**src/rtl/alarm_controller.sv**
```systemverilog
// Car-alarm supervisory FSM: owns the four time parameters, requests timer loads
// and drives siren, status LED and the display state code.
module alarm_controller (
    input  logic       clock,
    input  logic       reset,
    input  logic       ignition,
    input  logic       door_driver,
    input  logic       door_pass,
    input  logic       reprogram,
    input  logic [1:0] time_param_sel,
    input  logic [3:0] time_value,
    input  logic       expired,
    input  logic       one_hz_enable,
    output logic       start_timer,
    output logic [3:0] value,
    output logic       siren,
    output logic       status_led,
    output logic [2:0] state_code
);

    typedef enum logic [2:0] {
        S_ARMED      = 3'd0,
        S_TRIGGERED  = 3'd1,
        S_ALARM      = 3'd2,
        S_DISARMED   = 3'd3,
        S_WAIT_OPEN  = 3'd4,
        S_WAIT_CLOSE = 3'd5,
        S_ARM_DELAY  = 3'd6
    } state_t;

    localparam logic [1:0] SEL_ARM_DELAY = 2'd0;
    localparam logic [1:0] SEL_DRIVER    = 2'd1;
    localparam logic [1:0] SEL_PASSENGER = 2'd2;
    localparam logic [1:0] SEL_ALARM_ON  = 2'd3;

    function automatic logic [3:0] default_param(input logic [1:0] sel);
        case (sel)
            SEL_ARM_DELAY: default_param = 4'd6;
            SEL_DRIVER:    default_param = 4'd8;
            SEL_PASSENGER: default_param = 4'd15;
            default:       default_param = 4'd10;
        endcase
    endfunction

    state_t     state_q, state_d;
    logic       start_q, start_d;
    logic [3:0] value_q, value_d;
    logic       siren_q, siren_d;
    logic       led_q, led_d;
    logic       holdoff_q;
    logic [3:0] param_q [4];

    logic expired_ok;
    logic door_open;

    // The timer still shows the old count during the load cycle and the one after it.
    assign expired_ok = expired & ~start_q & ~holdoff_q;
    assign door_open  = door_driver | door_pass;

    always_comb begin
        state_d = state_q;
        start_d = 1'b0;
        value_d = value_q;

        if (reprogram) begin
            state_d = S_ARMED;
        end else begin
            case (state_q)
                S_ARMED: begin
                    if (door_driver) begin
                        state_d = S_TRIGGERED;
                        start_d = 1'b1;
                        value_d = param_q[SEL_DRIVER];
                    end else if (door_pass) begin
                        state_d = S_TRIGGERED;
                        start_d = 1'b1;
                        value_d = param_q[SEL_PASSENGER];
                    end
                end
                S_TRIGGERED: begin
                    if (ignition) begin
                        state_d = S_DISARMED;
                    end else if (expired_ok) begin
                        state_d = S_ALARM;
                        start_d = 1'b1;
                        value_d = param_q[SEL_ALARM_ON];
                    end
                end
                S_ALARM: begin
                    if (ignition) begin
                        state_d = S_DISARMED;
                    end else if (expired_ok) begin
                        if (door_open) begin
                            start_d = 1'b1;
                            value_d = param_q[SEL_ALARM_ON];
                        end else begin
                            state_d = S_ARMED;
                        end
                    end
                end
                S_DISARMED: begin
                    if (!ignition) state_d = S_WAIT_OPEN;
                end
                S_WAIT_OPEN: begin
                    if (ignition)         state_d = S_DISARMED;
                    else if (door_driver) state_d = S_WAIT_CLOSE;
                end
                S_WAIT_CLOSE: begin
                    if (ignition) begin
                        state_d = S_DISARMED;
                    end else if (!door_open) begin
                        state_d = S_ARM_DELAY;
                        start_d = 1'b1;
                        value_d = param_q[SEL_ARM_DELAY];
                    end
                end
                S_ARM_DELAY: begin
                    if (ignition)        state_d = S_DISARMED;
                    else if (door_open)  state_d = S_WAIT_CLOSE;
                    else if (expired_ok) state_d = S_ARMED;
                end
                default: state_d = S_ARMED;
            endcase
        end

        siren_d = (state_d == S_ALARM);

        // LED is forced on when ARMED is (re)entered, then blinks on the 1 Hz tick.
        case (state_d)
            S_ARMED: begin
                if (state_q != S_ARMED || reprogram) led_d = 1'b1;
                else if (one_hz_enable)              led_d = ~led_q;
                else                                 led_d = led_q;
            end
            S_TRIGGERED, S_ALARM: led_d = 1'b1;
            default:              led_d = 1'b0;
        endcase
    end

    always_ff @(posedge clock or posedge reset) begin
        if (reset) begin
            state_q   <= S_ARMED;
            start_q   <= 1'b0;
            value_q   <= '0;
            siren_q   <= 1'b0;
            led_q     <= 1'b0;
            holdoff_q <= 1'b0;
            for (int unsigned i = 0; i < 4; i++) begin
                param_q[i] <= default_param(2'(i));
            end
        end else begin
            state_q   <= state_d;
            start_q   <= start_d;
            value_q   <= value_d;
            siren_q   <= siren_d;
            led_q     <= led_d;
            holdoff_q <= start_q;
            if (reprogram) begin
                param_q[time_param_sel] <= (time_value == '0) ? default_param(time_param_sel)
                                                              : time_value;
            end
        end
    end

    assign start_timer = start_q;
    assign value       = value_q;
    assign siren       = siren_q;
    assign status_led  = led_q;
    assign state_code  = state_q;

endmodule

```
**config.mk**
```make
export PLATFORM = ihp-sg13g2
export DESIGN_NAME = alarm_controller
export DESIGN_NICKNAME = d
export VERILOG_FILES = /design/src/rtl/alarm_controller.sv
export SDC_FILE = /design/constraint.sdc
export NUM_CORES = 1
export LEC_CHECK = 0
export BUFFER_PORTS_ARGS = -buffer_cell sg13g2_buf_2
export CAP_MARGIN = 15
export CORE_UTILIZATION = 55
export DETAILED_ROUTE_END_ITERATION = 12
export GPL_ROUTABILITY_DRIVEN = 0
export PLACE_DENSITY = 0.78
export SLEW_MARGIN = 20
export SYNTH_ARGS = -nofsm -noshare
export SYNTH_HDL_FRONTEND = slang
export SYNTH_SLANG_ARGS = --single-unit
```
**constraint.sdc**
```tcl
create_clock -name clock -period 2 [get_ports clock]
set_input_delay 0.1 -clock clock [delete_from_list [all_inputs] [get_ports clock]]
set_output_delay 0.1 -clock clock [all_outputs]
set_load 0.02 [all_outputs]
```
Word level (Yosys, flattened, before mapping)
Cells that the tools add are included.
- output and inout bits: 10
- bits in registers: 27
- word-level logic and storage cells: 96
- input bits: 14
- multiplexer cells: 47
- $lt $le $gt $ge: 2
- bitwise operators: 8
- equal/unequal tests: 19
- reductions and logical operators: 10
- operator list (cell ; number):
    $mux 3 ; 16
    $mux 4 ; 12
    $pmux 3 s7 ; 1
    $bwmux 16 ; 1
    $pmux 4 s4 ; 1
    $ne 2x2->1 const B ; 7
    $mux 1 ; 12
    $pmux 4 s3 ; 1
    $reduce_and 10->1 ; 1
    $eq 3x2->1 const B ; 3
    $eq 3x3->1 const B ; 3
    $demux 4 s2 ; 1
    $eq 3x1->1 const B ; 2
    $logic_not 3->1 ; 2
    $ne 3x3->1 const B ; 2
    $logic_not 4->1 ; 1
    $not 1->1 ; 4
    $pmux 1 s4 ; 1
    $reduce_bool 4->1 ; 1
    $ge 3x3->1 const B ; 1
    $lt 3x1->1 const B ; 1
    $not 2->3 ; 1
    $reduce_bool 3->1 ; 1
    $and 1x1->1 ; 2
    other kinds (8) ; 8

Logic depth before layout (Yosys ltp)
Gate-level depths: netlist (run 1).
- depth after elaboration: 11
- mapped depth: 8
- mapped depth without buffers: 6

Least setup slack after synthesis (run 1)
OpenSTA, ideal clock, no wires.
- kind: register to register
- from: register state_q[0], in the netlist state_code[0]
- to: register led_q, in the netlist status_led
- slack: 0.922 ns
- stages on the path, launching flop included: 9
- buffers on the path: 2
- data required time: 1.873 ns
- arrival: 0.951 ns
- clock period less this slack: 1.078 ns
- setup time: 0.127 ns
- cells stage by stage: dfrbpq_1 -> buf_8 -> inv_1 -> buf_4 -> a21oi_1 -> a21oi_1 -> or3_1 -> or3_1 -> a22oi_1
- cells in the longest elaborated chain, start to end: 8
- ends and longest elaborated chain (what ; line ; text):
    start, declared ; 45 ; state_t state_q, state_d;
    start signal, assigned ; 152 ; state_q <= state_d;
    $mux 3, on equally long branches ; 120, 93 ;
    $mux 3, on equally long branches ; 119, 92 ;
    $mux 3, on equally long branches ; 118, 90 ;
    $pmux 3 s7 ; 68 ; case (state_q)
    $mux 3 ; 65 ; if (reprogram) begin
    $eq 3x2->1 / $eq 3x1->1 (equally long branches) ; 129 ; case (state_d)
    $reduce_or 2->1 ; 129 ;
    $pmux 1 s2 ; 129 ;
    end signal, assigned ; 156 ; led_q <= led_d;
    end, declared ; 49 ; logic led_q, led_d;
Parallel ways exist; a longest one is shown, timed or not.
A chain may end at the register's enable or synchronous reset.

Worst setup path after layout (run 1)
- from: register state_q[1], in the netlist state_code[1]
- to: register led_q, in the netlist status_led
Same word-level chain as after synthesis.

==> run summary, run 1 <==
The sum of net half-perimeters after detailed placement is slightly above 4000 um. The number of diodes added for antenna fixing came out at 0. The signal on the critical path passes through buf_1 > buf_1 > inv_1 > nand2_1 > a21oi_1 > or3_1 > or3_1 > a22oi_1.

The global routing usage summed across all routing layers is under 10%. Among all cell types in the netlist, the one instantiated most often is sg13g2_dfrbpq_1. In the final timing run, aggregate negative setup slack is 0 ns. The number of antenna violations at the first check in global routing is 0. The number of buffers added to fix hold violations after cts is 0. Sorting the synthesized cells by area gives the leading types as sg13g2_dfrbpq_1 46%, sg13g2_mux2_1 12%, sg13g2_a21oi_1 4.4%, sg13g2_nor2_1 4.3%, sg13g2_o21ai_1 3.4%. The proportion of netlist area held by the largest area contributor is a little under half. The data required time of the critical path came out at 2.07 ns. For this run, the top clock speed supported by timing is around 720 MHz. The min-delay analysis places its worst path in the category in -> reg. The Metal4 usage in global routing is less than 1%. The data arrival at the endpoint of the critical path is ~1.5 ns. The global-route wire length before repair came out at 8240 um. The worst setup slack before clock tree synthesis came out at around 0.66 ns.

The maximum clock insertion buffer count is 2. The I/O pin count came out at 24. The clock period could shrink to 1.38 ns. The routed design uses roughly 180 um of Metal4 wire. The wire length per cell came out at roughly 25 um. The tap cell instance count is 0. The worst setup path is captured at a flop.

The net count after synthesis came out at 183. The die height is about 110 um. The number of global-route vias before repair came out at about 1300. The area of the core came out at slightly below 5000 um2.

The slew at the pin closest to its max-slew limit came out at roughly 0.45 ns. VDD sags by at most approximately 3.3 mV. The routing usage on Metal2 came out at 17.4%. The synthesized area per cell came out at about 17 um2. Along the worst path, the maximum fanout reaches 8.

The layer with the highest usage is Metal2. The post-CTS setup-driven buffer insertion count is 0. The power per unit of standard cell area came out at 461 nW/um2. Max-cap violations in this run came to 0. The number of unique standard cell types used by synthesis came out at 28. The leakage power is 130 nW. The final critical-path share of the clock period is between 60% and 70%. The critical path is of the reg -> reg type. The longest individual stage delay on the worst path is ~0.20 ns. The floorplan has 18 rows.

The via count of the routed design came out at 1283. Once the floorplan was initialized, standard cells occupied 59.1% of the core. The biggest area contributor in the post-synthesis netlist is sg13g2_dfrbpq_1.

For this run, the share of the core covered by cells in the final layout is between 60% and 70%. The max-fanout violation count was 0. The synthesis-stage register bit count is 27. The count of nets left with antenna violations once routing finished came out at 0. From synthesis to final layout, the design area changed by 6.20%. The floorplan step defined a die boundary enclosing 11600 um2.

The global routing usage on Metal3 came out at approximately a tenth. The post-route worst hold slack came out at 0.0856 ns. Between clock sinks in the finished design, the worst skew comes to between 0.004 and 0.005 ns. TritonCTS built the clock tree. The number of endpoints with negative hold slack in the final report was 0. The synthesized instance count is between 150 and 200.

The wire length on Metal2 is ~2700 um. The run finished with clean final reports. The clock transition at the registers of the reported paths came out at 0.05 ns.

The smallest setup slack after layout is about 0.6 ns. The count of routing violations after the opening detailed-route iteration came out at about 150. The number of setup violations in the final report came out at 0. The total count of max-transition violations in the final report is 0. Setup repair after global routing left no endpoint under its margin.

Global routing finished with a remaining overflow of 0. The count of buffers added on input and output ports is 23. The share of cells above drive strength 1 came out at 17.0%. The clock latency at the later pin of the worst-skew pair is 0.19 ns.

For this run, the number of Yosys warnings is 1. For this design, the slowest cell found on the critical path is sg13g2_dfrbpq_1. The count of TritonRoute iterations in the first routing pass came out at 4.

The maximum level of the CTS H-tree came out at 2. The die boundary width is 108 um. The final net count came out at ~220.

The average via count per standard cell came out at around 6.4. The post-synthesis instance area is slightly below 3000 um2. The worst pin sits at a relative slew slack of around 80%. Among all flip-flop cells after synthesis, the most frequent one is sg13g2_dfrbpq_1.

In the detailed route, the total length drawn on Metal3 is 2090 um. The total number of clock tree sinks came out at 27. The kind of launch point of the worst setup path is a flop. The DRC violation count after routing came out at 0. The register area share after synthesis is 45.7%. Counting instances in the post-synthesis netlist gives the leading cell types as 27 x sg13g2_dfrbpq_1, 19 x sg13g2_mux2_1, 17 x sg13g2_nor2_1.

Summed over all layers, the routed wires come to between 4000 and 5000 um. In this run, post-CTS repair resized a total of 0 instances. The number of CTS-inserted buffers came out at 5. The maximum number of pins on one net before global-route repair came out at 9. The root buffer cell chosen for the clock tree is sg13g2_buf_4.
==> flip-flops by register name, indices dropped and copies added (netlist names) <==
| register | cells |
|---|---|
| start_timer | 1 |
| param_q | 16 |
| siren | 1 |
| status_led | 1 |
| state_code | 3 |
| holdoff_q | 1 |
| value | 4 |
==> metal layers <==
metal	share of wire, %	vias up
Metal5	0	-
Metal4	3.6	0
Metal1	-	668
Metal3	42	36
Metal2	55	579
==> worst paths after layout <==
kind | from | to | slack (ns) | depth (start not counted)
min in group asynchronous | reset | param_q[9] | 0.21 | 2
max in group asynchronous | reset | holdoff_q | 1.46 | 3
setup reg to reg | state_code[1] | status_led | 0.62 | 8
hold / removal | reprogram | state_code[0] | 0.09 | 2
setup / recovery | state_code[1] | status_led | 0.62 | 8
hold reg to reg | start_timer | holdoff_q | 0.28 | 0
==> cells in the final DEF (no fill, tap or decap), drive strengths merged <==
cell type / n
or2: 2
inv: 16
nand3: 5
dfrbpq: 27
nand4: 1
a21o: 2
or3: 3
nor2b: 4
nand2: 6
a21oi: 14
and4: 1
nor3: 10
mux2: 23
and2: 4
nand2b: 4
nor2: 18
xnor2: 1
buf: 39
a221oi: 2
nand3b: 1
a22oi: 6
o21ai: 11
==> where the power goes <==
group | switching, W | internal, W
Combinational | 0.000157 | 0.000143
Clock | 0.000109 | 0.0000940
Sequential | 0.0000424 | 0.000872
==> cell type report <==
cell class	instances	area [um2]
Sequential cell	27	1320
Multi-Input combinational cell	118	1300
Fill cell	257	1820
Timing Repair Buffer	34	288
Clock buffer	5	72.6
Clock inverter	1	5.44
Inverter	15	81.6
==> logic make-up after synthesis <==
kind of cell	count (synthesis)	share of synthesized area, %
DFF	27	45.7
buffers and inverters	24	9.27
AOI/OAI and AO/OA	35	12.0
muxes	23	14.7
xor gates and xnor gates	1	0.501
and+or+nand+nor	59	17.9
==> worst max-delay path, delay by kind of cell, from the launching register on <==
| family | cells | cell delay (ns) |
|---|---|---|
| AOI/OAI and AO/OA | 2 | 0.15 |
| buffers and inverters | 3 | 0.48 |
| and+or+nand+nor | 3 | 0.42 |
| DFF | 1 | 0.20 |
==> through the flow <==
step	instances	area [um2]	total power, W
2_1_floorplan	169	2900	0.00114
3_3_place_gp	194	3000	0.00121
3_5_place_dp	194	3000	0.00123
4_1_cts	200	3080	0.00143
5_1_grt	200	3080	0.00149
6_report	200	3080	0.00142
No activity file was read; power rests on OpenSTA's default activity.
==> run 2: changes to the inputs <==
--- a/config.mk
+++ b/config.mk
@@ -7,7 +7,7 @@
 export LEC_CHECK = 0
 export BUFFER_PORTS_ARGS = -buffer_cell sg13g2_buf_2
 export CAP_MARGIN = 15
-export CORE_UTILIZATION = 55
+export CORE_UTILIZATION = 52
 export DETAILED_ROUTE_END_ITERATION = 12
 export GPL_ROUTABILITY_DRIVEN = 0
 export PLACE_DENSITY = 0.78
==> constraint.sdc (replaced) <==
create_clock -name clock -period 1.2 [get_ports clock]
set_input_delay 0.06 -clock clock [delete_from_list [all_inputs] [get_ports clock]]
set_output_delay 0.06 -clock clock [all_outputs]
set_load 0.02 [all_outputs]
==> run 2 against run 1 <==
Core utilization down 4.2 points. Worst setup slack worse by 0.54 ns. Register-to-register slack worse by 0.54 ns. Critical path depth down 1. Clock-buffer cell count unchanged. Highest routed layer is now Metal5. Routed wire length up 0.34%. Largest cell class unchanged. Sequential share of layout area down 0.34 points. First-iteration DRC count down 38%. Largest power group unchanged. Sequential power up 67%. Via count up 6.3%. Non-clock buffer count up 3.
==> run summary, run 2 (synthesized netlist as in run 1, its figures left out) <==
The number of fill cells came out at 290 (+13%). The max-fanout violation count came to 0 (unchanged). The highest ir drop seen on vdd is 4.44 mV (+34%).

The register area is 1330 um2 (+0.27%). The type of the most critical hold path is in -> reg. The area of combinational cells with multiple inputs came out at 1310 um2 (+0.14%). The clock transition at the registers of the reported paths came out at 0.05 ns (about the same). The leakage power came out at 153 nW (+18%). The number of global-route vias before repair is 1279 (-3.3%). The setup skew after layout is 0.00533 ns (+0.000914 ns). The worst slew margin relative to its limit was 86.1% (+3.8 points). The global routing usage summed across all routing layers is 6.15% (-0.54 points).

The die height came out at 110 um (+1.9%). The worst setup path category is reg -> reg. The data required time of the critical path is 1.27 ns (-0.80 ns). The worst setup path is captured at a flop. The DRC violation count after routing is 0 (unchanged). The post-placement cell count came out at 197 (+1.5%). The final critical-path share of the clock period came out at 93.6% (+24 points).

The total wirelength of the detailed-routed design came out at 5010 um (+0.34%). The power per unit of standard cell area came out at 764 nW/um2 (+66%). The number of diodes added for antenna fixing is 0 (unchanged). The most common library cell in the layout ignoring fill and taps is sg13g2_buf_2.

The number of CTS-inserted buffers is 5 (unchanged). The average via count per standard cell is 6.72 (+4.7%). The flow ran to the end, and the final reports show no timing, DRC or antenna violations. The time the final worst path needs with I/O delays and setup is 1.12 ns (-0.261 ns).

The number of endpoints with negative hold slack in the final report is 0 (unchanged). The total count of max-transition violations in the final report came to 0 (unchanged). Leaving out fill and tap cells, the most frequent cells in the layout are 26 x sg13g2_buf_2, 25 x sg13g2_dfrbpq_1, 19 x sg13g2_mux2_1. The share of cells above drive strength 1 came out at 19.7% (+2.7 points). The maximum clock insertion buffer count is 2 (unchanged).

The tree is rooted in a sg13g2_buf_4. The area of the core was 5310 um2 (+8.4%). The starting utilization of the core area came to 54.5% (-4.6 points).

The register with the most flip-flops is param_q. The wire length per cell was 24.7 um (-1.1%). The maximum level of the CTS H-tree is 2 (unchanged). The highest achievable clock rate came out at 890 MHz (+23%). The count of TritonRoute iterations in the first routing pass came out at 5 (+1). The count of nets left with antenna violations after detail routing is 0 (unchanged). The maximum number of pins on one net before global-route repair came to 9 (unchanged). The clock latency at the later pin of the worst-skew pair came out at 0.19 ns (about the same). The data arrival at the endpoint of the critical path is 1.19 ns (-0.26 ns). The number of maximum-capacitance violations came out at 0 (unchanged).

The die footprint came out at 12000 um2 (+3.9%). The count of routing violations after the opening detailed-route iteration is 96 (-38%). The I/O pin count came out at 24 (unchanged).

The tap cell instance count was 0 (unchanged). The die boundary width is 110 um (+1.9%). The area growth from synthesis to final layout came out at 7.33%. The final net count is 218 (+1.4%).

The row count is 19 (+1). The kind of launch point of the worst setup path is a flop. The slew at the pin closest to its max-slew limit is 0.350 ns (-0.0964 ns). The global-route wire length before repair came out at 8410 um (+2.1%). The flip-flop count of the largest register after layout is 16 (unchanged).

The post-CTS setup-driven buffer insertion count was 0 (unchanged). The total power after layout came to 0.00237 W (+67%). The clock tree from TritonCTS is done. The post-route worst hold slack is 0.0468 ns (-0.0388 ns). The number of antenna violations at the first check in global routing was 0 (unchanged). The final core utilization is 58.5% (-4.2 points). The residual overflow from global routing is 0 (unchanged). The sum of net half-perimeters after detailed placement was 4020 um (-0.75%).

The total negative setup slack was 0 ns (unchanged). Setup repair after global routing left no endpoint under its margin. The number of buffers added to fix hold violations after cts came out at 0 (unchanged).

The non-filler instance count after layout is 203 (+1.5%). The via count of the routed design was 1364 (+6.3%). The critical-path maximum fanout came out at 8 (unchanged). The number of setup violations in the final report came out at 0 (unchanged). The port buffer count came out at 23 (unchanged). The total number of clock tree sinks came to 27 (unchanged).
-- run 2: changes by cell type in the layout (fill, tap and decap cells not counted), sizes merged --
cell | before | now
buf | 39 | 42
-- run 2: layout make-up --
| class | count | area share, % |
|---|---|---|
| inverter | 15 | 2.63 |
| timing repair buffer | 37 | 10.2 |
| clock buffer | 5 | 2.34 |
| multi-input combinational | 118 | 42.0 |
| sequential | 27 | 42.7 |
| clock inverter | 1 | 0.175 |
-- run 2: per-stage QoR --
step	setup slack [ns]	area, um2
CTS	0.0297	3100
global route	0.00607	3110
floorplan	0.122	2900
finish	0.0763	3110
global placement	0.105	3020
detailed placement	0.0592	3020
-- run 2: worst paths after layout --
| check | from | end | slack, ns | cells past startpoint |
|---|---|---|---|---|
| min reg2reg | start_timer | holdoff_q | 0.27 | 0 |
| min | reprogram | state_code[0] | 0.05 | 2 |
| max in group asynchronous | reset | param_q[2] | 0.73 | 3 |
| max | state_code[1] | status_led | 0.08 | 7 |
| min in group asynchronous | reset | param_q[12] | 0.19 | 2 |
| max reg2reg | state_code[1] | status_led | 0.08 | 7 |
-- run 2: report_power, final --
group | internal [W] | switching [W]
registers | 0.00145 | 0.0000773
logic | 0.000243 | 0.000261
clock network | 0.000157 | 0.000182
-- run 2: metal layers --
| metal | wire length [um] | GRT usage [%] |
|---|---|---|
| Metal5 | 10 | 0 |
| Metal4 | 233 | 0 |
| Metal3 | 2190 | 9.45 |
| Metal2 | 2580 | 16.0 |
-- run 2: repair_timing --
action | 4_1_cts | 5_1_grt
resized for setup | 0 | 6
hold endpoints to repair | 0 | 0
setup endpoints to repair | 0 | 3
-- run 2: worst max-delay path: stages, from the launching register on --
cell             delay (ns)
sg13g2_dfrbpq_1        0.25
sg13g2_buf_2           0.15
sg13g2_nand2b_1        0.13
sg13g2_a21oi_1         0.08
sg13g2_a21o_1          0.14
sg13g2_a21oi_1         0.09
sg13g2_o21ai_1         0.08
sg13g2_a22oi_1         0.09
==> run 3: changes to the inputs <==
==> constraint.sdc (replaced) <==
create_clock -name clock -period 1 [get_ports clock]
set_input_delay 0.05 -clock clock [delete_from_list [all_inputs] [get_ports clock]]
set_output_delay 0.05 -clock clock [all_outputs]
set_load 0.02 [all_outputs]
==> run 3 against run 2 <==
Sequential share of layout area is 2.9 points lower. Critical path depth stayed put. Clock power rose by 31%. Core utilization grew 4.5 points. The flow now finishes with violations (setup timing). Sequential cell count unchanged.
==> run summary, run 3 (synthesized netlist as in run 1, its figures left out) <==
The run finished, with violations left. The checks that failed: setup timing. The number of antenna violations at the first check in global routing is 0 (unchanged). The number of setup violations in the final report is 7 (+7). The worst setup path category is reg -> reg. The register share of total power came out at 62.2% (-2.3 points). The number of diodes added for antenna fixing came to 0 (unchanged). The path class of the tightest hold or removal check is in -> reg.

The count of routing violations after the opening detailed-route iteration was 128 (+33%). The final critical-path share of the clock period is 111% (+17 points). TritonCTS built the clock tree.

The highest ir drop seen on vdd is 6.84 mV (+54%). The clock transition at the registers of the reported paths is 0.05 ns (about the same). The final core utilization came out at 63.1% (+4.5 points). The residual overflow from global routing came out at 0 (unchanged).

The highest layer touched by signal routing is Metal5. The count of nets left with antenna violations after detail routing came to 0 (unchanged). The wire length on Metal2 is 2890 um (+12%). The endpoint of the worst-slack reg-to-reg timing path is status_led.

The total power after layout came out at 0.00295 W (+24%). The port buffer count was 23 (unchanged). The fraction of power spent switching nets came out at 22.4% (+0.50 points). The final cell area excluding filler cells came to 3350 um2 (+7.7%).

The sum of net half-perimeters after detailed placement is 4200 um (+4.6%). The area of placed instances came out at 3140 um2 (+4.1%). The cell-internal power is 0.00229 W (+24%). The leakage power came out at 142 nW (-6.9%). The maximum clock insertion buffer count was 2 (unchanged). The hold-critical path depth is 2 (unchanged). The flip-flop count of the largest register after layout came out at 16 (unchanged).

The kind of launch point of the worst setup path is a flop. The clock latency at the later pin of the worst-skew pair came out at 0.20 ns (about the same). The total wirelength of the detailed-routed design is 5530 um (+10%).

The area of the core is 5310 um2 (unchanged). The reported net switching power is 0.000661 W (+27%). The starting utilization of the core area came out at 54.5% (unchanged). The data required time of the critical path is 1.07 ns (-0.20 ns). The I/O pin count came out at 24 (unchanged).

The total negative setup slack is -0.503 ns (-0.503 ns). The number of maximum-capacitance violations came out at 0 (unchanged). The DRC violation count after routing came out at 0 (unchanged).

The number of endpoints with negative hold slack in the final report came out at 0 (unchanged). The smallest setup slack after layout came out at -0.110 ns (-0.186 ns). The critical hold path startpoint is reprogram.

The highest achievable clock rate is 901 MHz (+1.2%). The area growth from synthesis to final layout is 15.6%. Setup repair after global routing could not meet its margin everywhere.

The die height came out at 110 um (unchanged). The sort of element at the end of the critical path is a flop. The count of TritonRoute iterations in the first routing pass was 4 (-1). The power per unit of standard cell area came out at 882 nW/um2 (+15%). The register-to-register path setup slack came out at -0.11 ns (-0.19 ns).

The maximum level of the CTS H-tree is 2 (unchanged). The sum of Metal4 wire segment lengths after detailed routing is 309 um (+33%). The global-route wire length before repair came out at 8730 um (+3.9%). The global routing usage summed across all routing layers came to 6.47% (+0.33 points).

The row count came out at 19 (unchanged). The final net count is 239 (+9.6%). The post-placement cell count is 208 (+5.6%). The die boundary width came out at 110 um (unchanged). The worst slew margin relative to its limit came out at 90.6% (+4.5 points). The total count of max-transition violations in the final report is 0 (unchanged). The setup skew after layout is 0.00637 ns (+0.00104 ns). The wire length per cell came out at 24.5 um (-0.93%).

The max-fanout violation count came out at 0 (unchanged). The most common library cell in the layout ignoring fill and taps is sg13g2_buf_2. The power share of the clock group was 15.0% (+0.7 points). The part of the total power dissipated in combinational logic came out at 22.8% (+1.6 points).

The die footprint is 12000 um2 (unchanged). The worst register-to-register path begins at state_code[2]. The maximum number of pins on one net before global-route repair was 9 (unchanged). The number of cells on the worst reg-to-reg path came to 7 (unchanged). The time the final worst path needs with I/O delays and setup is 1.11 ns (-0.0136 ns). The tree is rooted in a sg13g2_buf_4.

The average via count per standard cell came out at 6.38 (-5.0%). The number of buffers added to fix hold violations after cts was 0 (unchanged). param_q holds more flip-flops than any other register. The share of cells above drive strength 1 came out at 25.7% (+6.0 points). The slew at the pin closest to its max-slew limit is 0.237 ns (-0.113 ns).

The non-filler instance count after layout is 226 (+11%). The data arrival at the endpoint of the critical path came to 1.18 ns (about the same). The Metal3 wirelength from detailed routing was 2320 um (+5.7%). The total number of clock tree sinks came out at 27 (unchanged). Leaving out fill and tap cells, the most frequent cells in the layout are 33 x sg13g2_buf_2, 25 x sg13g2_buf_1, 23 x sg13g2_dfrbpq_1. The via count of the routed design is 1442 (+5.7%). The critical-path maximum fanout came out at 5 (-3). The worst hold path terminates at state_code[0]. The number of CTS-inserted buffers came out at 5 (unchanged).

The number of global-route vias before repair came out at 1417 (+11%). The tap cell instance count is 0 (unchanged).
## run 3: cell count changes in the layout (fill, tap and decap cells not counted), moves of 2 or more
cell and change:
sg13g2_dfrbpq_2 +2, sg13g2_dfrbpq_1 -2, sg13g2_buf_1 +14, sg13g2_a21oi_2 +3
sg13g2_a21oi_1 -3, sg13g2_buf_2 +7
## run 3: worst max path at each step
stage / depth (start not counted) / startpoint / to
CTS: 6 / holdoff_q / status_led
global placement: 6 / state_code[1] / status_led
finish: 7 / state_code[2] / status_led
detailed placement: 7 / state_code[2] / status_led
floorplan: 7 / state_code[2] / value[2]
global route: 7 / state_code[2] / status_led
## run 3: cell type report
type,count,area (um2)
timing repair buffer,58,504
inverter,15,83.5
multi-input combinational,118,1340
clock buffer,7,87.1
fill,273,1960
sequential,27,1330
clock inverter,1,5.44
## run 3: through the flow
| step | setup WS (ns) | hold slack (ns) |
|---|---|---|
| after floorplan | -0.00674 | 0.106 |
| after global placement | 0.0141 | 0.228 |
| after detailed placement | -0.0477 | 0.229 |
| after CTS | -0.0440 | 0.0205 |
| after global routing | -0.194 | 0.0253 |
| final | -0.110 | 0.0276 |
## run 3: worst max-delay path: stages, from the launching register on
cell and delay (ns):
sg13g2_dfrbpq_2 0.21, sg13g2_buf_2 0.09, sg13g2_o21ai_1 0.09, sg13g2_buf_1 0.13
sg13g2_a21oi_1 0.06, sg13g2_or3_1 0.17, sg13g2_or3_1 0.17, sg13g2_a22oi_1 0.07
## run 3: what timing repair did
action,4_1_cts,5_1_grt
cloned,0,0
setup buffers,7,4
pin swaps,5,8
gates resized for setup,4,8
setup endpoints to repair,3,8
## run 3: power by group through the flow
stage                     Clock (W)  Combinational [W]  Sequential [W]
final                      0.000442           0.000674         0.00184
after detailed placement          0           0.000639         0.00186
after global placement            0           0.000621         0.00185
after global routing       0.000484           0.000748         0.00186
after CTS                  0.000450           0.000653         0.00184
after floorplan                   0           0.000413         0.00189
## run 3: metal layers
layer | vias up | global-route usage (%)
Metal5 | - | 0
Metal4 | 2 | 0.161
Metal3 | 66 | 9.71
Metal2 | 657 | 17.0
Metal1 | 717 | -
